$ cat src/rtl/dm_access_ctrl.sv
// Data-memory access controller: sized loads/stores over valid/ready,
// sub-word read-modify-write, load extension and access error flagging.
module dm_access_ctrl #(
  parameter logic [31:0] DM_BASE     = 32'h0000_0000,
  parameter bit          RANGE_CHECK = 1'b1
) (
  input  logic        clk,
  input  logic        rst_n,
  input  logic        req_valid,
  output logic        req_ready,
  input  logic        req_we,
  input  logic [1:0]  req_size,
  input  logic        req_unsigned,
  input  logic [31:0] req_addr,
  input  logic [31:0] req_wdata,
  output logic        resp_valid,
  input  logic        resp_ready,
  output logic [31:0] resp_rdata,
  output logic        resp_err,
  output logic [9:0]  dm_addr,
  output logic [31:0] dm_din,
  output logic        dm_wen,
  input  logic [31:0] dm_dout
);

  typedef enum logic [1:0] {
    IDLE, ACCESS, MERGE, RESP
  } state_t;

  state_t      r_state;
  state_t      w_state_nxt;
  logic        r_we;
  logic [1:0]  r_size;
  logic        r_uns;
  logic [11:0] r_addr;
  logic [31:0] r_wdata;
  logic [31:0] r_merge;
  logic [31:0] r_rdata;
  logic        r_err;

  logic        w_err;
  logic        w_word;
  logic [7:0]  w_byte;
  logic [15:0] w_half;
  logic [31:0] w_ld;
  logic [31:0] w_mrg;

  always_comb begin
    w_err = 1'b0;
    unique case (1'b1)
      (req_size == 2'b11):                       w_err = 1'b1;
      (req_size == 2'b01 && req_addr[0]):        w_err = 1'b1;
      (req_size == 2'b10 && req_addr[1:0] != 2'b00):
                                                 w_err = 1'b1;
      (RANGE_CHECK &&
       req_addr[31:12] != DM_BASE[31:12]):       w_err = 1'b1;
      default:                                   w_err = 1'b0;
    endcase
  end

  assign w_word = (r_size == 2'b10);

  always_comb begin
    w_byte = dm_dout[7:0];
    case (r_addr[1:0])
      2'd0: w_byte = dm_dout[7:0];
      2'd1: w_byte = dm_dout[15:8];
      2'd2: w_byte = dm_dout[23:16];
      2'd3: w_byte = dm_dout[31:24];
      default: w_byte = dm_dout[7:0];
    endcase
    w_half = r_addr[1] ? dm_dout[31:16] : dm_dout[15:0];
    w_ld = dm_dout;
    if (r_size == 2'b00)
      w_ld = {{24{~r_uns & w_byte[7]}}, w_byte};
    else if (r_size == 2'b01)
      w_ld = {{16{~r_uns & w_half[15]}}, w_half};
  end

  // Replace only the addressed lane(s) of the word read in ACCESS
  always_comb begin
    w_mrg = r_merge;
    if (r_size == 2'b00) begin
      case (r_addr[1:0])
        2'd0: w_mrg[7:0]   = r_wdata[7:0];
        2'd1: w_mrg[15:8]  = r_wdata[7:0];
        2'd2: w_mrg[23:16] = r_wdata[7:0];
        2'd3: w_mrg[31:24] = r_wdata[7:0];
        default: w_mrg = r_merge;
      endcase
    end else if (r_addr[1]) begin
      w_mrg[31:16] = r_wdata[15:0];
    end else begin
      w_mrg[15:0] = r_wdata[15:0];
    end
  end

  always_comb begin
    w_state_nxt = r_state;
    dm_wen      = 1'b0;
    dm_din      = 32'h0;
    unique case (r_state)
      IDLE: begin
        if (req_valid)
          w_state_nxt = w_err ? RESP : ACCESS;
      end
      ACCESS: begin
        if (r_we && !w_word) begin
          w_state_nxt = MERGE;
        end else begin
          w_state_nxt = RESP;
          dm_wen      = r_we;
          dm_din      = r_we ? r_wdata : 32'h0;
        end
      end
      MERGE: begin
        w_state_nxt = RESP;
        dm_wen      = 1'b1;
        dm_din      = w_mrg;
      end
      RESP: begin
        if (resp_ready)
          w_state_nxt = IDLE;
      end
      default: w_state_nxt = IDLE;
    endcase
  end

  always_ff @(posedge clk or negedge rst_n) begin
    if (!rst_n) begin
      r_state <= IDLE;
      r_we    <= 1'b0;
      r_size  <= 2'b00;
      r_uns   <= 1'b0;
      r_addr  <= 12'h0;
      r_wdata <= 32'h0;
      r_merge <= 32'h0;
      r_rdata <= 32'h0;
      r_err   <= 1'b0;
    end else begin
      r_state <= w_state_nxt;
      case (r_state)
        IDLE: begin
          if (req_valid) begin
            r_we    <= req_we;
            r_size  <= req_size;
            r_uns   <= req_unsigned;
            r_addr  <= req_addr[11:0];
            r_wdata <= req_wdata;
            r_err   <= w_err;
            r_rdata <= 32'h0;
          end
        end
        ACCESS: begin
          if (!r_we)
            r_rdata <= w_ld;
          else if (!w_word)
            r_merge <= dm_dout;
        end
        RESP: begin
          if (resp_ready) begin
            r_err   <= 1'b0;
            r_rdata <= 32'h0;
          end
        end
        default: ;
      endcase
    end
  end

  assign req_ready  = (r_state == IDLE);
  assign resp_valid = (r_state == RESP);
  assign resp_rdata = r_rdata;
  assign resp_err   = r_err;
  assign dm_addr    = r_addr[11:2];

endmodule

$ cat config.mk
export PLATFORM = ihp-sg13g2
export DESIGN_NAME = dm_access_ctrl
export DESIGN_NICKNAME = d
export VERILOG_FILES = /design/src/rtl/dm_access_ctrl.sv
export SDC_FILE = /design/constraint.sdc
export NUM_CORES = 1
export LEC_CHECK = 0
export ABC_AREA = 1
export BUFFER_PORTS_ARGS = -buffer_cell sg13g2_buf_2
export CAP_MARGIN = 20
export CORE_ASPECT_RATIO = 1.75
export CORE_MARGIN = 17
export CORE_UTILIZATION = 55
export CTS_BUF_LIST = sg13g2_buf_4
export CTS_CLUSTER_DIAMETER = 120
export CTS_CLUSTER_SIZE = 7
export DETAILED_ROUTE_END_ITERATION = 10
export PLACE_DENSITY = 0.81
export SLEW_MARGIN = 40
export SYNTH_ARGS = -nofsm -noshare
export SYNTH_HDL_FRONTEND = slang
export SYNTH_SLANG_ARGS = --single-unit
export TNS_END_PERCENT = 10
$ cat constraint.sdc
create_clock -name clk -period 2 [get_ports clk]
set_input_delay 0.6 -clock clk [delete_from_list [all_inputs] [get_ports clk]]
set_output_delay 0.6 -clock clk [all_outputs]
set_load 0.02 [all_outputs]
==> flow_summary.toml, run 1 <==
[final_layout]
final_cell_mix = "buf_2 (196), nand2_1 (118), dfrbpq_1 (109)"
drive_gt1_share_pct = 36.6
fin_util_pct = 69.4
syn_to_final_growth_pct = 24.3
diodes = 0
layout_commonest_cell = "buf_2"
nets = 1166
fin_cells = 1073
postLayoutCellArea_sq_mm = 0.0148

[power]
vdd_drop_max_mv = 8.01
power_frac_seq_pct = 45.6
report.power.total_mw = 10.7
cellPowerDensity_mw_per_mm2 = 719
cell_internal_pwr_mw = 7.10
pwr-share-comb_pct = 39.6
power.leakage_nw = 509
pwr-share-clk_pct = 14.8
p_switching_mw = 3.56
p_sw_share_pct = 33.4

[yosys]
ys_types = 27
synth_area_leader_cell = "dfrbpq_1"
synth_xor_area_share_pct = 0
syn_area_per_cell_sq_um = 15.5
synth_compound_area_share_pct = 15.6
ys_seq_elements = 115
synth.area.mux_share_pct = 5.32
synth_area_leaders = "dfrbpq_1 (47%), nand2_1 (7.5%), a21oi_1 (6.7%)"
synth-seq-area-share_pct = 47.2
syn_area_sq_mm = 0.0119
synthCells = 770
synth_nets = 874
synth_top_area_share_pct = 47.2
synth_comb_area_leader = "simple AND/OR/NAND/NOR gates"
ys.warnings.count = 1
yosys.area_share.simple_pct = 22.0

[critical_path]
critical_path_class = "flop to output port"
cp_data_required_time_ps = 1400
crit_path_end_kind = "output port"
crit_path_max_fanout = 8
cp.arrival_ps = 1390
cp-start-kind = "flop"

[floorplan]
ios = 182
core_area_sq_mm = 0.0214
tap_cells = 0
initial_utilization_pct = 55.8
dieArea_sq_mm = 0.0333
dieWidth_um = 145
dieHeight_um = 229
rows = 51

[clock_tree]
clkTransAtPathRegs_ps = 40
cts_hold_buf = 0
cts_tree = "done"
cts-buffers-inserted = 49
clock-sinks = 115
clockBufferDepth = 3
htreeDepth = 5
clock_latency_ps = 390
root_buffer = "buf_4"

[sta]
fmax_mhz = 503
period_share_pct = 99.3
fin_ws_ps = 13.1
finClkSkew_ps = 11.1
slew_violations = 0
drv_fanout = 1
setup_viol = 0
setup_tns_ps = 0
whs_ps = 297
rsz0062_at_grt = "yes"
period_needed_ps = 1990
finalHoldViolations = 0
tightest_slew_ps = 355
relSlewSlack_pct = 85.8

[routing]
dr.pass1.iters = 6
drcViolationCount = 0
ant_nets = 0
viasPerCell = 5.96
drt-initial-drc-count = 466
dr_total_vias = 6398
wl_per_cell_um = 27.3
routed_wl_um = 29300

[run_status]
status = "finished with violations"
violations = "max-fanout violations"

[global_route]
grt_pass1_vias = 6186
antenna_found_initial = 0
grt_util_all_layers_pct = 11.8
grt_max_degree = 17
grt_overflow = 0
grt_pass1_wl_um = 43200

[placed_design]
hpwl_um = 22900
placed_area_sq_mm = 0.0135
dp.cells = 987
gp_congestion = 0.555
dpl_worst_slack_ps = 94.0
io_buffer_count = 181

[worst_hold_path]
worstHoldPathType = "flop to flop"

[run]
cap_violations = 0
==> power by group through the flow <==
stage	Clock [mW]	Sequential, mW	Combinational [mW]
6_report	1.57	4.86	4.23
4_1_cts	1.57	4.85	3.87
3_5_place_dp	0	4.87	3.76
3_3_place_gp	0	4.86	3.70
2_1_floorplan	0	4.84	2.72
5_1_grt	1.69	4.93	4.59
==> kinds of logic after synthesis <==
group	after synthesis
compound gates	195
buf+inv	119
flops	115
mux	35
simple gates	306
==> worst max-delay path: stages, from the launching register on <==
cell and delay (ps):
dfrbpq_2 270, nand2_2 100, inv_4 60, buf_4 120, a21oi_1 70, o21ai_1 60
a21oi_1 110, nand2b_1 100, buf_2 100
==> cell type report <==
cell class	instances	area [sq um]
clock buffer	49	711
clock inverter	13	70.8
fill	1059	6540
inverter	63	388
multi-input combinational	536	5210
sequential	115	5640
timing repair buffer	297	2810
==> sequential cells by signal, summed over array words and instances, names as in the netlist <==
signal	flops
resp_rdata	32
r_we	1
r_state	2
resp_err	1
r_merge	32
r_size	2
r_uns	1
r_addr	12
r_wdata	32
==> layer usage <==
layer   share of wire (%)  up-vias  GRT usage [%]  routed length (um)
Metal1                  -     3218              -                   -
Metal2                 51     2851           31.9               15100
Metal3                 40      323           16.4               11700
Metal4                8.4        6           1.08                2470
Metal5              0.044        -              0                  13
==> cell usage after synthesis, drive strengths merged <==
master and n:
mux2 35, buf 56, nand4 2, nand2b 14
a22oi 17, dfrbpq 115, nor2 62, a21oi 100
and2 4, nand2 188, nor2b 1, nor3 8
o21ai 78, nand3 27, inv 63
==> path summary, 6_finish.rpt <==
path                              from        endpoint  slack [ps]  depth (start not counted)
setup / recovery             r_addr[1]      dm_din[27]          10                          8
hold / removal             r_merge[23]     r_merge[23]         300                          2
setup reg to reg             r_addr[1]  resp_rdata[26]         630                         10
hold reg to reg            r_merge[23]     r_merge[23]         300                          2
max in group asynchronous        rst_n      r_merge[3]        1040                          3
min in group asynchronous        rst_n     r_wdata[19]         480                          1
==> repair_timing <==
action,in CTS,in global routing
gates cloned,0,0
pin swaps,6,16
setup buffers,8,17
gates resized for setup,26,46
endpoints found under the hold margin,0,0
endpoints found under the setup margin,33,33
(Power assumes the default switching activity.)
==> run 2: changes to the inputs <==
CTS_BUF_LIST = sg13g2_buf_4 sg13g2_buf_8   (was sg13g2_buf_4)
==> flow_summary.toml, run 2 (synthesis results as in run 1) <==
[placed_design]
hpwl_um = 22900
placed_area_sq_mm = 0.0135
gp_congestion = 0.555
io_buffer_count = 181

[final_layout]
nets = 1160
regArea_sq_mm = 0.00564
layout_commonest_cell = "buf_2"
postLayoutCellArea_sq_mm = 0.0150
drive_gt1_share_pct = 35.0
multi_input_area_sq_mm = 0.00514
final_cell_mix = "buf_2 (199), nand2_1 (119), dfrbpq_1 (109)"
fin_util_pct = 70.4
diodes = 0
fillers = 1040
syn_to_final_growth_pct = 26.1

[sta]
period_needed_ps = 1940
drv_fanout = 1
finClkSkew_ps = 9.07
rsz0062_at_grt = "yes"
relSlewSlack_pct = 85.8
finalHoldViolations = 0
slew_violations = 0
fmax_mhz = 516
tightest_slew_ps = 357
period_share_pct = 96.9
setup_viol = 0
setup_tns_ps = 0

[global_route]
grt_pass1_vias = 6229
top_usage_layer = "Metal2"
antenna_found_initial = 0
grt_util_all_layers_pct = 12.1
use_metal2_pct = 32.9
use_metal4_pct = 1.31
grt_pass1_wl_um = 44400
grt_max_degree = 17
use_metal3_pct = 16.6
grt_overflow = 0

[routing]
wl_per_cell_um = 28.0
ant_nets = 0
viasPerCell = 6.09
drt-initial-drc-count = 513
dr.pass1.iters = 5
drcViolationCount = 0
dr_total_vias = 6498
routed_wl_um = 29900

[clock_tree]
root_buffer = "buf_8"
clock-sinks = 115
cts_tree = "done"
htreeDepth = 5
clockBufferDepth = 3
cts-buffers-inserted = 49
clkTransAtPathRegs_ps = 20
clock_latency_ps = 300
cts_hold_buf = 0

[run_status]
violations = "max-fanout violations"
status = "finished with violations"

[power]
power.leakage_nw = 507
cellPowerDensity_mw_per_mm2 = 768
vdd_drop_max_mv = 13.9

[worst_hold_path]
worstHoldPathType = "flop to flop"
hold_start = "resp_rdata[4]"

[floorplan]
ios = 182
rows = 51
dieWidth_um = 145
initial_utilization_pct = 55.8
core_area_sq_mm = 0.0214
tap_cells = 0
dieHeight_um = 229
dieArea_sq_mm = 0.0333

[critical_path]
crit_path_end_kind = "output port"
cp-start-kind = "flop"
cp.arrival_ps = 1340
cp_data_required_time_ps = 1400
timing.rr.start = "r_state[1]"
critPathLaunch = "r_addr[0]"
crit_path_max_fanout = 6
critical_path_class = "flop to output port"

[run]
cap_violations = 0
-- run 2: timing repair --
action                     CTS  global route
pin swaps                    4             7
setup endpoints to repair   33            33
setup buffers                5            13
gates resized for setup     11            25
-- run 2: path summary, 6_finish.rpt --
kind	endpoint	slack (ps)	depth (start not counted)
max in group asynchronous	r_addr[6]	950	3
hold reg to reg	resp_rdata[4]	290	2
hold / removal	resp_rdata[4]	290	2
setup reg to reg	resp_rdata[31]	550	10
setup / recovery	dm_din[15]	60	7
min in group asynchronous	r_addr[11]	560	1
-- run 2: routing by layer --
metal / vias up / wire, um
Metal1: 3212 / -
Metal3: 346 / 11900
Metal5: - / 3
Metal2: 2938 / 15400
Metal4: 2 / 2600
-- run 2: critical path, cell delays in order (launching register included) --
cell      delay (ps)
dfrbpq_2         230
buf_2            120
nand2_2          100
buf_2            130
o21ai_1          110
nand3_1          110
o21ai_1           90
buf_2            140
-- run 2: through the flow --
stage | instances | setup slack, ps | power [mW] | hold WS (ps)
2_1_floorplan | 770 | 480 | 7.56 | 268
4_1_cts | 1054 | 3.18 | 11.4 | 290
3_3_place_gp | 987 | 131 | 8.56 | 282
6_report | 1067 | 62.6 | 11.6 | 293
3_5_place_dp | 987 | 94.0 | 8.63 | 285
5_1_grt | 1067 | -56.7 | 12.1 | 308
-- run 2: cell type report --
cell class | instances | area share [%]
Clock buffer | 49 | 7.68
Timing Repair Buffer | 291 | 17.6
Sequential cell | 115 | 37.5
Multi-Input combinational cell | 536 | 34.2
Inverter | 63 | 2.57
Clock inverter | 13 | 0.470
-- run 2: where the power goes --
part	total, mW	internal [mW]	switching, mW
combinational	4.03	1.59	2.44
clock	2.65	1.81	0.845
sequential	4.87	4.47	0.401
==> run 3: changes to the inputs <==
clock period = 2.46 ns   (was 2 ns; I/O delays follow)
==> flow_summary.toml, run 3 (synthesis results as in run 1) <==
[critical_path]
crit_path_max_fanout = 8
cp.arrival_ps = 1600
r2r_end = "resp_rdata[16]"
critPathLaunch = "r_size[1]"
r2r_cells = 12
timing.rr.start = "r_addr[0]"
crit_path_end_kind = "output port"
r2r_slack_ps = 750
cp_data_required_time_ps = 1720
cp-start-kind = "flop"
setup.worst_path.end = "dm_din[11]"
critical_path_class = "flop to output port"

[floorplan]
core_area_sq_mm = 0.0214
initial_utilization_pct = 55.8
dieArea_sq_mm = 0.0333
dieWidth_um = 145
ios = 182
rows = 51
tap_cells = 0
dieHeight_um = 229

[clock_tree]
root_buffer = "buf_8"
cts_hold_buf = 0
clock_latency_ps = 300
clkTransAtPathRegs_ps = 20
cts-buffers-inserted = 49
cts_tree = "done"
clockBufferDepth = 3
clock-sinks = 115
cts_setup_buffers = 0
htreeDepth = 5

[global_route]
antenna_found_initial = 0
grt_overflow = 0
grt_pass1_vias = 6034
top_usage_layer = "Metal2"
grt_util_all_layers_pct = 11.8
use_metal4_pct = 0.943
grt_max_degree = 17
use_metal2_pct = 32.4
grt_pass1_wl_um = 42900
use_metal3_pct = 16.0

[final_layout]
syn_to_final_growth_pct = 22.6
drive_gt1_share_pct = 31.8
fin_cells = 1042
fillers = 1088
diodes = 0
nets = 1135
layout_commonest_cell = "buf_2"
final_cell_mix = "buf_2 (184), nand2_1 (123), dfrbpq_1 (115)"

[placed_design]
io_buffer_count = 181
hpwl_um = 23000
dpl_worst_slack_ps = 369
gp_congestion = 0.557
dp.cells = 980

[run_status]
status = "finished with violations"
violations = "max-fanout violations"

[power]
pwr-share-comb_pct = 33.5
cell_internal_pwr_mw = 6.24
p_switching_mw = 2.91
power.leakage_nw = 522
cellPowerDensity_mw_per_mm2 = 626
p_sw_share_pct = 31.8
power_frac_seq_pct = 43.1
pwr-share-clk_pct = 23.3
vdd_drop_max_mv = 6.85

[worst_hold_path]
hold_start = "r_merge[4]"
worstHoldPathType = "flop to flop"

[sta]
rsz0062_at_grt = "yes"
fin_ws_ps = 125
finalHoldViolations = 0
slew_violations = 0
finClkSkew_ps = 6.65
period_needed_ps = 2340
drv_fanout = 1
fmax_mhz = 428
relSlewSlack_pct = 83.9
period_share_pct = 94.9
setup_viol = 0
tightest_slew_ps = 404

[routing]
drt-initial-drc-count = 382
dr_total_vias = 6200
dr.pass1.iters = 5
drcViolationCount = 0
ant_nets = 0
routed_wl_um = 28700
viasPerCell = 5.95
wl_per_cell_um = 27.6

[run]
cap_violations = 0
run 3: worst max-delay path: stages (launching register included):
cell,delay [ps]
dfrbpq_1,290
inv_1,80
nor2_1,100
inv_1,80
nor3_2,190
inv_4,60
buf_1,170
o21ai_1,190
buf_2,150
run 3: cell type report:
type                       count  area [sq um]  share of cell area [%]
multi-input combinational    536          5130                    35.0
timing repair buffer         266          2260                    15.5
clock buffer                  49          1160                    7.90
sequential                   115          5630                    38.5
inverter                      63           377                    2.58
clock inverter                13          70.8                   0.484
run 3: what timing repair did:
item,in CTS,in global routing
hold endpoints to repair,0,0
resized for setup,0,1
endpoints found under the setup margin,0,23
run 3: how the worst min path moves through the flow:
| stage | end | slack, ps | depth (start not counted) |
|---|---|---|---|
| finish | r_merge[4] | 280 | 2 |
| global route | r_merge[4] | 300 | 2 |
| CTS | r_merge[4] | 290 | 2 |
| detailed placement | r_merge[4] | 280 | 2 |
| global placement | r_wdata[18] | 280 | 2 |
| floorplan | r_merge[4] | 270 | 2 |
run 3: routing by layer:
| metal | vias to the layer above | routed length (um) |
|---|---|---|
| Metal1 | 3160 | - |
| Metal3 | 248 | 11500 |
| Metal5 | - | 35 |
| Metal4 | 3 | 1990 |
| Metal2 | 2789 | 15200 |
run 3: power groups by stage:
stage | clock (mW) | sequential [mW] | combinational (mW)
after floorplan | 0 | 3.94 | 2.21
after global placement | 0 | 3.93 | 2.99
after detailed placement | 0 | 3.96 | 3.04
after CTS | 2.15 | 3.95 | 3.07
after global routing | 2.25 | 4.01 | 3.36
final | 2.14 | 3.95 | 3.07
run 3: metrics by stage:
step | instance area (sq um) | power, mW | hold slack (ps) | setup TNS (ps) | util, %
2_1_floorplan | 11900 | 6.15 | 268 | 0 | -
3_3_place_gp | 13400 | 6.93 | 282 | 0 | 62.7
3_5_place_dp | 13400 | 7.00 | 283 | 0 | 62.7
4_1_cts | 14600 | 9.16 | 290 | 0 | 68.4
5_1_grt | 14600 | 9.63 | 300 | -40.3 | 68.4
6_report | 14600 | 9.16 | 285 | 0 | 68.4
